## config.mk

```make
export PLATFORM = ihp-sg13g2
export DESIGN_NAME = alu_bool_pipe_flat
export DESIGN_NICKNAME = d
export VERILOG_FILES = /design/src/rtl/alu_bool_pipe_if.sv /design/src/rtl/alu_bool_pipe.sv /design/src/flat_wrapper.sv
export SDC_FILE = /design/constraint.sdc
export NUM_CORES = 1
export LEC_CHECK = 0
export BUFFER_PORTS_ARGS = -buffer_cell sg13g2_buf_2
export CAP_MARGIN = 10
export CORE_MARGIN = 20
export CORE_UTILIZATION = 40
export DETAILED_ROUTE_END_ITERATION = 10
export GPL_TIMING_DRIVEN = 0
export PLACE_DENSITY = 0.61
export SETUP_SLACK_MARGIN = 0.15
export SLEW_MARGIN = 10
export SYNTH_ARGS = -nofsm -noshare
export SYNTH_HDL_FRONTEND = slang
export SYNTH_SLANG_ARGS = --single-unit
```

## constraint.sdc

```tcl
create_clock -name clk -period 3.1 [get_ports clk]
set_input_delay 0.62 -clock clk [delete_from_list [all_inputs] [get_ports clk]]
set_output_delay 0.62 -clock clk [all_outputs]
set_load 0.1 [all_outputs]
```

## src/rtl/alu_bool_pipe_if.sv

```systemverilog
// Request/result handshake bundle for alu_bool_pipe: valid/ready request side,
// valid/ready result side, plus the retired-error counter.
interface alu_bool_pipe_if #(
  parameter int TAG_W = 4
);
  logic             in_valid;
  logic             in_ready;
  logic [31:0]      in_a;
  logic [31:0]      in_b;
  logic [2:0]       in_opcode;
  logic [TAG_W-1:0] in_tag;
  logic             out_valid;
  logic             out_ready;
  logic [31:0]      out_result;
  logic [TAG_W-1:0] out_tag;
  logic             out_err;
  logic [7:0]       err_cnt;

  modport slave (
    input  in_valid, in_a, in_b, in_opcode, in_tag, out_ready,
    output in_ready, out_valid, out_result, out_tag, out_err, err_cnt
  );

  modport master (
    output in_valid, in_a, in_b, in_opcode, in_tag, out_ready,
    input  in_ready, out_valid, out_result, out_tag, out_err, err_cnt
  );
endinterface

```

## src/rtl/alu_bool_pipe.sv

```systemverilog
// Issue/retire stage around alu_bool: request FIFO -> ALU -> result register, 1-cycle latency.
// in_ready drops only on a full FIFO; a stalled result freezes out_* and the FIFO head.
module alu_bool (
  input  logic        en_i,
  input  logic [31:0] a_i,
  input  logic [31:0] b_i,
  input  logic [2:0]  opcode_i,
  output logic [31:0] result_o
);
  always_comb begin
    result_o = '0;
    if (en_i && (opcode_i == 3'b000)) begin
      result_o = a_i ^ b_i;
    end
  end
endmodule

module alu_bool_pipe #(
  parameter int DEPTH = 2,
  parameter int TAG_W = 4
) (
  input logic            clk,
  input logic            rst_n,
  alu_bool_pipe_if.slave bus
);
  localparam int PW = $clog2(DEPTH);
  localparam int CW = $clog2(DEPTH) + 1;

  typedef struct packed {
    logic [31:0]      a;
    logic [31:0]      b;
    logic [2:0]       opcode;
    logic [TAG_W-1:0] tag;
  } entry_t;

  entry_t           mem_q [DEPTH];
  logic [PW-1:0]    wr_ptr_q, wr_ptr_d;
  logic [PW-1:0]    rd_ptr_q, rd_ptr_d;
  logic [CW-1:0]    count_q, count_d;
  logic             out_valid_q, out_valid_d;
  logic [31:0]      out_result_q, out_result_d;
  logic [TAG_W-1:0] out_tag_q, out_tag_d;
  logic             out_err_q, out_err_d;
  logic [7:0]       err_cnt_q, err_cnt_d;

  logic             in_ready;
  logic             push;
  logic             pop;
  logic             retire;
  entry_t           head;
  entry_t           wr_entry;
  logic [31:0]      alu_result;

  // in_ready looks only at registered occupancy, never at out_ready
  assign in_ready = rst_n && (count_q != CW'(DEPTH));
  assign push     = bus.in_valid && in_ready;
  assign retire   = out_valid_q && bus.out_ready;
  assign pop      = (count_q != '0) && (!out_valid_q || bus.out_ready);
  assign head     = mem_q[rd_ptr_q];
  assign wr_entry = '{a: bus.in_a, b: bus.in_b, opcode: bus.in_opcode, tag: bus.in_tag};

  alu_bool u_alu (
    .en_i     (1'b1),
    .a_i      (head.a),
    .b_i      (head.b),
    .opcode_i (head.opcode),
    .result_o (alu_result)
  );

  always_comb begin
    wr_ptr_d     = wr_ptr_q;
    rd_ptr_d     = rd_ptr_q;
    count_d      = count_q;
    out_valid_d  = out_valid_q;
    out_result_d = out_result_q;
    out_tag_d    = out_tag_q;
    out_err_d    = out_err_q;
    err_cnt_d    = err_cnt_q;

    if (push) begin
      wr_ptr_d = wr_ptr_q + PW'(1);
    end
    if (pop) begin
      rd_ptr_d = rd_ptr_q + PW'(1);
    end
    if (push && !pop) begin
      count_d = count_q + CW'(1);
    end else if (pop && !push) begin
      count_d = count_q - CW'(1);
    end

    if (pop) begin
      out_valid_d  = 1'b1;
      out_result_d = alu_result;
      out_tag_d    = head.tag;
      out_err_d    = (head.opcode != 3'b000);
    end else if (retire) begin
      out_valid_d  = 1'b0;
    end

    if (retire && out_err_q && (err_cnt_q != 8'hFF)) begin
      err_cnt_d = err_cnt_q + 8'd1;
    end
  end

  // Entry storage needs no reset: pointers and count define what is live
  always_ff @(posedge clk) begin
    if (push) begin
      mem_q[wr_ptr_q] <= wr_entry;
    end
  end

  always_ff @(posedge clk) begin
    if (!rst_n) begin
      wr_ptr_q     <= '0;
      rd_ptr_q     <= '0;
      count_q      <= '0;
      out_valid_q  <= 1'b0;
      out_result_q <= '0;
      out_tag_q    <= '0;
      out_err_q    <= 1'b0;
      err_cnt_q    <= '0;
    end else begin
      wr_ptr_q     <= wr_ptr_d;
      rd_ptr_q     <= rd_ptr_d;
      count_q      <= count_d;
      out_valid_q  <= out_valid_d;
      out_result_q <= out_result_d;
      out_tag_q    <= out_tag_d;
      out_err_q    <= out_err_d;
      err_cnt_q    <= err_cnt_d;
    end
  end

  assign bus.in_ready   = in_ready;
  assign bus.out_valid  = out_valid_q;
  assign bus.out_result = out_result_q;
  assign bus.out_tag    = out_tag_q;
  assign bus.out_err    = out_err_q;
  assign bus.err_cnt    = err_cnt_q;
endmodule

```

## src/flat_wrapper.sv

```systemverilog
// flat-port wrapper written by rule: the top's interface ports become plain ports
module alu_bool_pipe_flat 
#(
  parameter int DEPTH = 2,
  parameter int TAG_W = 4
)
  (clk, rst_n, bus_in_valid, bus_in_a, bus_in_b, bus_in_opcode, bus_in_tag, bus_out_ready, bus_in_ready, bus_out_valid, bus_out_result, bus_out_tag, bus_out_err, bus_err_cnt);
  alu_bool_pipe_if #(.TAG_W(TAG_W)) bus_i ();
  input logic clk;
  input logic rst_n;
  input wire logic [$bits(bus_i.in_valid)-1:0] bus_in_valid;
  input wire logic [$bits(bus_i.in_a)-1:0] bus_in_a;
  input wire logic [$bits(bus_i.in_b)-1:0] bus_in_b;
  input wire logic [$bits(bus_i.in_opcode)-1:0] bus_in_opcode;
  input wire logic [$bits(bus_i.in_tag)-1:0] bus_in_tag;
  input wire logic [$bits(bus_i.out_ready)-1:0] bus_out_ready;
  output wire logic [$bits(bus_i.in_ready)-1:0] bus_in_ready;
  output wire logic [$bits(bus_i.out_valid)-1:0] bus_out_valid;
  output wire logic [$bits(bus_i.out_result)-1:0] bus_out_result;
  output wire logic [$bits(bus_i.out_tag)-1:0] bus_out_tag;
  output wire logic [$bits(bus_i.out_err)-1:0] bus_out_err;
  output wire logic [$bits(bus_i.err_cnt)-1:0] bus_err_cnt;
  assign bus_i.in_valid = bus_in_valid;
  assign bus_i.in_a = bus_in_a;
  assign bus_i.in_b = bus_in_b;
  assign bus_i.in_opcode = bus_in_opcode;
  assign bus_i.in_tag = bus_in_tag;
  assign bus_i.out_ready = bus_out_ready;
  assign bus_in_ready = bus_i.in_ready;
  assign bus_out_valid = bus_i.out_valid;
  assign bus_out_result = bus_i.out_result;
  assign bus_out_tag = bus_i.out_tag;
  assign bus_out_err = bus_i.out_err;
  assign bus_err_cnt = bus_i.err_cnt;
  alu_bool_pipe #(.DEPTH(DEPTH), .TAG_W(TAG_W)) u_core (.clk(clk), .rst_n(rst_n), .bus(bus_i));
endmodule
```

==> qor_table.md, run 1 <==
| Parameter | This run | Unit |
|---|---|---|
| Total routing resource utilization after global routing | 6.91 | % |
| Violated checks | fanout limit | - |
| Post-CTS repair timing setup buffer count | 0 | - |
| Combinational share of power | 12.1 | % |
| Data arrival time of the critical path | 1.28 | ns |
| Depth of the worst register-to-register path | 8 | - |
| Overall die width | 236 | µm |
| Finished layout cell area | 19,600 | µm² |
| Delay of the slowest critical-path stage | 0.24 | ns |
| Final GP Congestion | 0.503 | - |
| Post-synth design cell area | 15,400 | µm² |
| Number of inserted diodes | 0 | - |
| Biggest area consumer among synthesized cells | dfrbpq_1 | - |
| Clock insertion delay at the later pin of the skew report | 0.37 | ns |
| Cell count of the worst hold path | 2 | - |
| Clock root buffer master | buf_8 | - |
| Part of the cycle the worst path needs | 61.3 | % |
| Setup repair after global routing missed its margin | no | - |
| Number of gates resized after cts | 0 | - |
| Level count of the clock H-tree | 5 | - |
| Maximum number of pins on one net before global-route repair | 17 | - |
| Synth cell types | 30 | - |
| Top-area cell type share of the netlist area | 61.4 | % |
| Total routed wirelength | 28,400 | µm |
| Final Hold Vio Count | 0 | - |
| Hold Crit Class | flop to flop | - |
| Max transition margin | 86.8 | % |
| Final hold slack | 0.281 | ns |
| First DRT Iteration DRCs | 145 | - |
| Relative contribution of sequential cells to total power | 56.5 | % |
| Origin of the critical flop-to-flop path | u_core.count_q[0]$_SDFFE_PN0P_ | - |
| Placed wire-length estimate | 21,700 | µm |
| Number of buffers inserted by port buffering | 119 | - |
| Post-CTS clock slew at the launch and capture registers of the worst setup and hold paths | 0.03 | ns |
| Global-route wire length before repair | 43,000 | µm |
| Pre-antenna DRT Iters | 4 | - |
| Cells traversed along the worst timing path | buf_4 -> buf_1 -> and2_1 -> buf_2 | - |
| Number of flip-flops and latches in the synthesized netlist | 193 | - |
| Endpoint of the worst hold-timing path | u_core.bus.out_result[1]$_SDFFE_PN0P_ | - |
| CP max-delay cell | buf_2 | - |
| Hold buffer count at cts | 0 | - |
| Routed WL per cell | 27.3 | µm |
| Total internal power | 5970 | µW |
| R2r setup slk | 1.41 | ns |
| Count of filler cells inserted in the layout | 2,022 | - |
| Max-fanout violation count | 1 | - |
| Net switching fraction of the power | 18.7 | % |
| Worst reg2reg path endpoint | u_core.mem_q[0][67]$_DFFE_PP_ | - |
| Fmax | 0.526 | GHz |
| Result of the run | finished, violations left | - |
| Layout Area Growth over Synthesis | 27.3 | % |
| Share of layout cells above drive strength 1 | 19.0 | % |
| Highest net fanout along the worst path | 8 | - |
| Startpoint of the worst hold path | u_core.bus.out_result[1]$_SDFFE_PN0P_ | - |
| Average vias per placed instance | 5.11 | - |
| Least-Margin Pin Slew | 0.332 | ns |
| Number of antenna violations at the first check in global routing | 0 | - |
| Height of the chip | 236 | µm |
| Type of the worst setup path | input port to output port | - |
| Number of top-level pins | 122 | - |
| Cell area reported after detailed placement | 18,100 | µm² |
| Setup total negative slack | 0 | ns |
| DRC violations left | 0 | - |
| Count of vias placed by the detailed router | 5,329 | - |
| Tap Count | 0 | - |
| Floorplan die area | 55,800 | µm² |
| Number of core rows | 51 | - |
| Final-report max-slew violation count | 0 | - |
| Sink Count | 193 | - |
| Main area contributors after synthesis | dfrbpq_1, mux2_1, xnor2_1 | - |
| Worst setup EP type | output port | - |
| Standby leakage power | 1.28 | µW |
| Number of standard cells after synthesis | 651 | - |
| Required time of the critical path | 2.48 | ns |
| Ratio of total power to cell area | 374 | nW/µm² |
| Clock group share of total power | 31.3 | % |
| Maximum buffer depth of the clock tree | 3 | - |
| Count of synthesis-stage warnings from yosys | 1 | - |
| Core area | 37,800 | µm² |
| Average cell area after synthesis | 23.7 | µm² |
| Final Critical Period | 1.90 | ns |
| Overflow left after global routing | 0 | - |
| Count of nets left with antenna violations after detail routing | 0 | - |
| Via count of the first global-routing pass | 5,951 | - |
| Type of element launching the critical path | input port | - |
| CTS tree | done | - |
| Proportion of synthesized chip area in sequential cells | 61.4 | % |
| Number of buffers created by CTS | 49 | - |
| Switching power | 1370 | µW |
| Setup violation total in the final timing report | 0 | - |
| Largest clock skew in the final design | 0.00424 | ns |
| Starting density of the core | 40.8 | % |
| Number of nets in the final layout | 1,118 | - |
| IR Drop Worst-Case VDD | 6130 | µV |
| Max Cap Viol | 0 | - |
-- cells in the final DEF (no fill, tap or decap), types with 2 or more instances in the layout --
cell	netlist	final
nor2b_1	3	3
nand4_1	3	3
or2_1	2	2
xor2_1	32	32
buf_2	3	122
inv_1	6	7
buf_1	10	40
nand3_1	4	4
tiehi	1	193
a21oi_1	43	43
mux2_1	148	148
nor2_1	45	45
buf_8	13	46
and4_1	2	2
nor2_2	2	2
dfrbpq_1	193	193
and2_1	4	4
o21ai_1	37	37
nor3_1	13	13
buf_16	0	16
xnor2_1	33	33
nand2_1	36	36
buf_4	10	10
-- power by group through the flow --
stage,logic [µW],registers (µW),clock network [µW]
5_1_grt,986,4190,2440
3_3_place_gp,864,4180,0
3_5_place_dp,891,4190,0
6_report,889,4150,2300
2_1_floorplan,609,4230,0
4_1_cts,899,4160,2330
-- layer usage --
metal / vias to the layer above / GRT usage (%) / wire (µm)
Metal5: - / 0 / 0
Metal4: 0 / 0 / 82
Metal3: 23 / 11.9 / 13300
Metal2: 2316 / 16.1 / 15000
Metal1: 2990 / - / -
-- synthesized netlist by cell type (all sizes together) --
| library cell | instances |
|---|---|
| nor2 | 47 |
| nor2b | 3 |
| xor2 | 32 |
| nand2b | 2 |
| a221oi | 1 |
| nand2 | 36 |
| nand3b | 1 |
| and3 | 1 |
| buf | 36 |
| nand4 | 3 |
| dfrbpq | 193 |
| nand3 | 4 |
| or2 | 2 |
| o21ai | 37 |
| xnor2 | 33 |
| mux2 | 148 |
| and2 | 4 |
| a21o | 1 |
| tiehi | 1 |
| inv | 6 |
| and4 | 2 |
| a21oi | 44 |
| nor4 | 1 |
| nor3 | 13 |
-- stage by stage --
| step | utilization [%] | total power [µW] | setup WS (ns) | instances |
|---|---|---|---|---|
| floorplan | - | 4840 | 1.39 | 843 |
| global placement | 47.4 | 5040 | 1.37 | 962 |
| detailed placement | 47.9 | 5080 | 0.826 | 992 |
| CTS | 51.9 | 7390 | 1.18 | 1042 |
| global route | 51.9 | 7610 | 1.13 | 1042 |
| finish | 51.9 | 7340 | 1.20 | 1042 |
-- worst max path at each step --
stage / startpoint / to / slack, ns / cells past startpoint
CTS: rst_n / bus_in_ready / 1.18 / 4
floorplan: rst_n / u_core.mem_q[1][38]$_DFFE_PP_ / 1.39 / 6
finish: rst_n / bus_in_ready / 1.20 / 4
global placement: rst_n / bus_in_ready / 1.37 / 3
detailed placement: rst_n / u_core.mem_q[0][61]$_DFFE_PP_ / 0.83 / 9
global route: rst_n / bus_in_ready / 1.13 / 4
-- state kept, by name (all words and copies together), names as in the netlist, named ones only --
name                   flops
u_core.bus.err_cnt         8
u_core.count_q             2
u_core.wr_ptr_q            1
u_core.bus.out_tag         4
u_core.bus.out_valid       1
u_core.mem_q             142
u_core.bus.out_err         1
u_core.rd_ptr_q            1
u_core.bus.out_result     32
-- layout make-up --
cell class,count,area [µm²],share of cell area (%)
clock buffer,49,1500,7.67
tie,193,1400,7.14
clock inverter,1,5.44,0.0278
buffer,36,552,2.81
inverter,6,32.7,0.167
sequential,193,9450,48.2
multi-input combinational,415,5360,27.4
timing repair buffer,149,1300,6.62
-- worst max-delay path, delay by kind of cell --
kind                   cells  cell delay [ns]
buffers and inverters      3             0.48
and+or+nand+nor            1             0.17
-- cells by family (layout without fill, tap and decap cells) --
logic type | count (synthesis) | count (layout) | share of synthesized area (%)
AOI/OAI and AO/OA | 83 | 83 | 4.98
xor gates and xnor gates | 65 | 65 | 6.12
buffers and inverters | 42 | 241 | 3.79
DFF | 193 | 193 | 61.4
muxes | 148 | 148 | 17.4
other | 1 | 193 | 0.0471
and+or+nand+nor | 119 | 119 | 6.28
No activity file was read; power rests on OpenSTA's default activity.
==> run 2: changes to the inputs <==
Settings changed: PLACE_DENSITY 0.61 to 0.64.
Clock period 3.1 ns to 1.6 ns, I/O delays scaled along.
==> run 2 against run 1 <==
Against the previous run: the flow still finishes with violations (fanout limit); utilization is 0.25 points higher; design area is 0.47% higher; cell count hardly changed; critical path type is now flop to output port; register-to-register slack worse by 1.1 ns; via count is 0.32% lower; clock skew about the same; hold slack got worse by 0.17 ns.
==> qor_table.md, run 2 (same netlist as run 1, synthesis figures left out) <==
| Parameter | This run | Unit | Change |
|---|---|---|---|
| Top delay family on crit path | simple AND/OR/NAND/NOR gates | - |  |
| Layout Area Growth over Synthesis | 27.9 | % |  |
| Number of inserted diodes | 0 | - | unchanged |
| Hold Crit Class | input port to flop | - |  |
| Highest net fanout along the worst path | 6 | - | -2 |
| Required time of the critical path | 1.28 | ns | -1.20 ns |
| Clock insertion delay at the later pin of the skew report | 0.37 | ns | about the same |
| Endpoint of the worst hold-timing path | u_core.bus.err_cnt[4]$_SDFFE_PN0P_ | - |  |
| Depth of the worst register-to-register path | 8 | - | unchanged |
| Violated checks | fanout limit | - |  |
| Starting density of the core | 40.8 | % | unchanged |
| Type of element launching the critical path | flop | - |  |
| Height of the chip | 236 | µm | unchanged |
| Via count of the first global-routing pass | 5,837 | - | -1.9% |
| R2r setup slk | 0.27 | ns | -1.14 ns |
| Max-fanout violation count | 1 | - | unchanged |
| Maximum number of pins on one net before global-route repair | 17 | - | unchanged |
| Routed WL per cell | 26.9 | µm | -1.4% |
| Final core area utilization | 52.2 | % | +0.25 points |
| Count of vias placed by the detailed router | 5,312 | - | -0.32% |
| Startpoint of the worst hold path | rst_n | - |  |
| Post-CTS clock slew at the launch and capture registers of the worst setup and hold paths | 0.03 | ns | about the same |
| First DRT Iteration DRCs | 120 | - | -17% |
| Pre-antenna DRT Iters | 4 | - | unchanged |
| Global-route wire length before repair | 42,200 | µm | -1.8% |
| Placed wire-length estimate | 21,700 | µm | +0.20% |
| Max FFs per register | 142 | - | unchanged |
| Final Hold Vio Count | 0 | - | unchanged |
| Number of buffers created by CTS | 49 | - | unchanged |
| Final-report max-slew violation count | 0 | - | unchanged |
| Clock root buffer master | buf_8 | - |  |
| Share of layout cells above drive strength 1 | 21.0 | % | +2.0 points |
| Total routed wirelength | 28,000 | µm | -1.3% |
| CP Launch Point | u_core.count_q[0]$_SDFFE_PN0P_ | - |  |
| Max Cap Viol | 0 | - | unchanged |
| Number of core rows | 51 | - | unchanged |
| Floorplan die area | 55,800 | µm² | unchanged |
| Max transition margin | 91.0 | % | +4.3 points |
| Number of nets in the final layout | 1,119 | - | +0.089% |
| Sink Count | 193 | - | unchanged |
| Origin of the critical flop-to-flop path | u_core.count_q[0]$_SDFFE_PN0P_ | - |  |
| Average vias per placed instance | 5.09 | - | -0.41% |
| Worst path buffer plus inverter count | 1 | - | -2 |
| Data arrival time of the critical path | 1.04 | ns | -0.24 ns |
| Number of buffers inserted by port buffering | 119 | - | unchanged |
| Net switching fraction of the power | 18.4 | % | -0.34 points |
| Type of the worst setup path | flop to output port | - |  |
| Least-Margin Pin Slew | 0.225 | ns | -0.107 ns |
| Result of the run | finished, violations left | - |  |
| Cell area reported after detailed placement | 18,100 | µm² | unchanged |
| Final GP Congestion | 0.497 | - | -1.2% |
| CP max-delay cell | dfrbpq_1 | - |  |
| DRC violations left | 0 | - | unchanged |
| Relative contribution of sequential cells to total power | 56.7 | % | +0.2 points |
| Fmax | 0.734 | GHz |  |
| Most frequent cells in the layout | dfrbpq_1, tiehi, mux2_1 | - |  |
| Maximum buffer depth of the clock tree | 3 | - | unchanged |
| Setup repair after global routing missed its margin | yes | - |  |
| Final hold slack | 0.114 | ns | -0.167 ns |
| Ratio of total power to cell area | 720 | nW/µm² | +92% |
| IR Drop Worst-Case VDD | 12,100 | µV | +98% |
| Part of the cycle the worst path needs | 85.1 | % |  |
| Largest Register | u_core.mem_q | - |  |
| Overall die width | 236 | µm | unchanged |
| Worst setup timing slack at the placement stage | -0.380 | ns | -1.21 ns |
| Number of antenna violations at the first check in global routing | 0 | - | unchanged |
| Overflow left after global routing | 0 | - | unchanged |
| Post-layout worst setup margin | 0.238 | ns | -0.961 ns |
| Cells traversed along the worst timing path | nand2b_2 -> and2_1 -> buf_4 | - |  |
| Total routing resource utilization after global routing | 6.80 | % | -0.11 points |
| Switching power | 2600 | µW | +90% |
| CTS tree | done | - |  |
| Final Critical Period | 1.36 | ns |  |
| Worst reg2reg path endpoint | u_core.mem_q[0][5]$_DFFE_PP_ | - |  |
| Core area | 37,800 | µm² | unchanged |
| Setup total negative slack | 0 | ns | unchanged |
| Clock group share of total power | 31.1 | % | -0.2 points |
| Cell count of the worst hold path | 3 | - | +1 |
| Delay of the slowest critical-path stage | 0.23 | ns | about the same |
| Number of top-level pins | 122 | - | unchanged |
| Setup violation total in the final timing report | 0 | - | unchanged |
| Combinational share of power | 12.2 | % | about the same |
| Hold buffer count at cts | 0 | - | unchanged |
| Standby leakage power | 1.27 | µW | -0.90% |
| Count of nets left with antenna violations after detail routing | 0 | - | unchanged |
| Worst setup EP type | output port | - |  |
| Finished layout cell area | 19,700 | µm² | +0.47% |
| Tap Count | 0 | - | unchanged |
| Level count of the clock H-tree | 5 | - | unchanged |
| Total internal power | 11,600 | µW | +94% |
| Largest clock skew in the final design | 0.00454 | ns | +0.000296 ns |
-- run 2: worst min-delay path, delay by kind of cell --
kind / cells / cell delay (ns)
buf+inv: 1 / 0.06
compound gates: 2 / 0.07
-- run 2: power by group through the flow --
stage                     Clock (µW)  Combinational [µW]  Sequential (µW)
after detailed placement           0                1720             8120
after CTS                       4480                1730             8060
after global routing            4690                1910             8130
after global placement             0                1670             8100
after floorplan                    0                1180             8190
final                           4400                1730             8040
-- run 2: final cells by class --
| type | count | area, µm² |
|---|---|---|
| tie cells | 193 | 1400 |
| clock inverters | 1 | 5.44 |
| repair buffers | 150 | 1390 |
| inverters | 6 | 32.7 |
| clock buffers | 49 | 1500 |
| flip-flops and latches | 193 | 9450 |
| plain buffers | 36 | 552 |
| multi-input cells | 415 | 5360 |
| fillers | 2039 | 18100 |
-- run 2: per-layer routing --
| layer | up-vias | wire length (µm) | share of wire [%] | global-route usage (%) |
|---|---|---|---|---|
| Metal5 | - | 11 | 0.039 | 0 |
| Metal3 | 37 | 13000 | 46 | 11.5 |
| Metal1 | 2988 | - | - | - |
| Metal2 | 2285 | 14800 | 53 | 16.0 |
| Metal4 | 2 | 297 | 1.1 | 0.149 |
-- run 2: what timing repair did --
item	in CTS	in global routing
resized for setup	11	15
endpoints found under the hold margin	0	0
pin swaps	0	1
setup endpoints to repair	73	95
setup buffers	0	1
-- run 2: worst max path at each step --
stage / end / slack (ns) / cells past startpoint
finish: bus_in_ready / 0.24 / 3
global route: bus_in_ready / 0.14 / 3
CTS: u_core.mem_q[0][8]$_DFFE_PP_ / 0.15 / 8
detailed placement: u_core.mem_q[0][30]$_DFFE_PP_ / -0.38 / 9
global placement: u_core.bus.out_result[13]$_SDFFE_PN0P_ / 0.19 / 6
floorplan: u_core.mem_q[1][38]$_DFFE_PP_ / 0.19 / 6
-- run 2: stage by stage --
stage | cells | total power (µW)
after floorplan | 843 | 9370
after global placement | 962 | 9770
after detailed placement | 992 | 9840
after CTS | 1042 | 14300
after global routing | 1043 | 14700
final | 1043 | 14200
==> run 3: changes to the inputs <==
Settings changed: CORE_ASPECT_RATIO set to 0.8, CORE_UTILIZATION 40 to 50, PLACE_DENSITY 0.64 to 0.77.
==> run 3 against run 2 <==
Against the previous run: the flow still finishes with violations (fanout limit); design area decreased by 0.26%; critical path depth unchanged; sequential power hardly changed; hold slack worse by 0.0018 ns; sequential share of layout area grew 0.12 points; non-clock buffer count is 1 lower; die area is 17% lower; clock skew is essentially flat; utilization is 14 points higher; total power increased by 0.32%; setup slack got worse by 0.023 ns; combinational power hardly changed.
==> qor_table.md, run 3 (same netlist as run 1, synthesis figures left out) <==
| Parameter | This run | Unit | Change |
|---|---|---|---|
| Part of the cycle the worst path needs | 86.6 | % | +1.4 points |
| Overflow left after global routing | 0 | - | unchanged |
| Number of buffers created by CTS | 49 | - | unchanged |
| Routed WL per cell | 27.0 | µm | +0.56% |
| Maximum number of pins on one net before global-route repair | 17 | - | unchanged |
| Number of inserted diodes | 0 | - | unchanged |
| Final Hold Vio Count | 0 | - | unchanged |
| First DRT Iteration DRCs | 192 | - | +60% |
| Highest net fanout along the worst path | 6 | - | unchanged |
| Count of nets left with antenna violations after detail routing | 0 | - | unchanged |
| Share of layout cells above drive strength 1 | 20.6 | % | -0.36 points |
| Height of the chip | 197 | µm | -17% |
| Clock group share of total power | 31.0 | % | about the same |
| Post-CTS clock slew at the launch and capture registers of the worst setup and hold paths | 0.03 | ns | about the same |
| Depth of the worst register-to-register path | 7 | - | -1 |
| Required time of the critical path | 1.28 | ns | about the same |
| Setup repair after global routing missed its margin | yes | - |  |
| Overall power consumption | 14,200 | µW | +0.32% |
| Sink Count | 193 | - | unchanged |
| Max FFs per register | 142 | - | unchanged |
| Multi-input gate area | 5360 | µm² | unchanged |
| Level count of the clock H-tree | 5 | - | unchanged |
| Global-route track usage on Metal3 | 14.1 | % | +2.7 points |
| Combinational share of power | 12.3 | % | about the same |
| Most frequent cells in the layout | dfrbpq_1, tiehi, mux2_1 | - |  |
| Final GP Congestion | 0.512 | - | +3.0% |
| Final Critical Period | 1.39 | ns | +0.0230 ns |
| Average vias per placed instance | 5.25 | - | +3.1% |
| Largest clock skew in the final design | 0.00467 | ns | +0.000136 ns |
| Tap Count | 0 | - | unchanged |
| Net switching fraction of the power | 18.7 | % | +0.31 points |
| Count of vias placed by the detailed router | 5,469 | - | +3.0% |
| Clock root buffer master | buf_8 | - |  |
| Type of element launching the critical path | flop | - |  |
| Clock insertion delay at the later pin of the skew report | 0.37 | ns | about the same |
| Grt Metal4 use | 0 | % | -0.15 points |
| DRC violations left | 0 | - | unchanged |
| Sequential cell area | 9450 | µm² | unchanged |
| Number of antenna violations at the first check in global routing | 0 | - | unchanged |
| Switching power | 2650 | µW | +2.0% |
| Largest Register | u_core.mem_q | - |  |
| Violated checks | fanout limit | - |  |
| Type of the worst setup path | flop to output port | - |  |
| Max-fanout violation count | 1 | - | unchanged |
| Via count of the first global-routing pass | 6,005 | - | +2.9% |
| Placed cells | 992 | - | unchanged |
| Final cell count without fillers | 1,042 | - | -0.096% |
| Total internal power | 11,600 | µW | about the same |
| Standby leakage power | 0.769 | µW | -39% |
| Worst setup EP type | output port | - |  |
| Number of top-level pins | 122 | - | unchanged |
| Layout Area Growth over Synthesis | 27.5 | % |  |
| Data arrival time of the critical path | 1.07 | ns | +0.03 ns |
| Max transition margin | 89.4 | % | -1.6 points |
| Most congested layer reported by global routing | Metal2 | - |  |
| Global-route wire length before repair | 42,800 | µm | +1.4% |
| Count of filler cells inserted in the layout | 1,376 | - | -33% |
| IR Drop Worst-Case VDD | 6110 | µV | -50% |
| Number of buffers inserted by port buffering | 119 | - | unchanged |
| Max Cap Viol | 0 | - | unchanged |
| Maximum buffer depth of the clock tree | 3 | - | unchanged |
| Starting density of the core | 52.0 | % | +11 points |
| Global Route Metal2 Usage | 18.6 | % | +2.5 points |
| Result of the run | finished, violations left | - |  |
| Placed wire-length estimate | 21,500 | µm | -1.0% |
| Number of nets in the final layout | 1,118 | - | -0.089% |
| Final-report max-slew violation count | 0 | - | unchanged |
| Core area | 29,600 | µm² | -22% |
| Floorplan die area | 46,600 | µm² | -17% |
| Post-CTS repair timing setup buffer count | 0 | - | unchanged |
| Relative contribution of sequential cells to total power | 56.7 | % | about the same |
| Setup violation total in the final timing report | 0 | - | unchanged |
| CTS tree | done | - |  |
| Pre-antenna DRT Iters | 4 | - | unchanged |
| Total routing resource utilization after global routing | 8.08 | % | +1.3 points |
| Overall die width | 236 | µm | unchanged |
| Fmax | 0.722 | GHz | -1.7% |
| Number of core rows | 40 | - | -22% |
| Hold Crit Class | input port to flop | - |  |
| Least-Margin Pin Slew | 0.266 | ns | +0.0406 ns |
| Hold buffer count at cts | 0 | - | unchanged |
| Cell count of the worst hold path | 3 | - | unchanged |
| Total routed wirelength | 28,200 | µm | +0.46% |
| Ratio of total power to cell area | 724 | nW/µm² | +0.58% |
## run 3: worst max-delay path: stages, from the launching register on
cell and delay [ns]:
dfrbpq_1 0.23, nand2b_2 0.13, and2_1 0.10, buf_2 0.22
## run 3: timing repair
item	in CTS	in global routing
endpoints found under the setup margin	67	90
gates resized for setup	9	10
gates cloned	0	0
## run 3: path summary, 6_finish.rpt
path,slack (ns),start,to
worst max-delay path,0.21,u_core.count_q[0]$_SDFFE_PN0P_,bus_in_ready
worst max register to register,0.24,flop,u_core.bus.out_result[6]$_SDFFE_PN0P_
worst min register to register,0.28,u_core.bus.out_result[24]$_SDFFE_PN0P_,u_core.bus.out_result[24]$_SDFFE_PN0P_
worst min-delay path,0.11,rst_n,u_core.bus.err_cnt[0]$_SDFFE_PN0P_
## run 3: power groups by stage
stage / sequential [µW] / clock [µW] / combinational [µW]
after floorplan: 8190 / 0 / 1180
after global placement: 8090 / 0 / 1660
after detailed placement: 8120 / 0 / 1730
after CTS: 8070 / 4450 / 1750
after global routing: 8130 / 4660 / 1920
final: 8060 / 4410 / 1750
## run 3: through the flow
stage                     TNS (ns)  hold slack (ns)  utilization [%]  cell area, µm²  worst slack [ns]
after detailed placement    -16.44            0.276             61.1           18100            -0.301
final                            0            0.112             66.4           19700             0.215
after CTS                        0           0.0886             66.3           19600             0.161
after global placement           0            0.273             60.4           17900             0.226
after global routing             0           0.0903             66.4           19700             0.139
after floorplan                  0            0.287                -           16800             0.186
## run 3: final cells by class
cell class              count  share of cell area, %
multi-input cells         415                   27.3
clock buffers              49                   7.65
plain buffers              36                   2.81
tie cells                 193                   7.13
repair buffers            149                   6.81
inverters                   6                  0.166
flip-flops and latches    193                   48.1
clock inverters             1                 0.0277
## run 3: metal layers
layer | wire [µm] | vias up
Metal5 | 0 | -
Metal4 | 157 | 0
Metal3 | 13000 | 32
Metal2 | 15000 | 2444
Metal1 | - | 2993
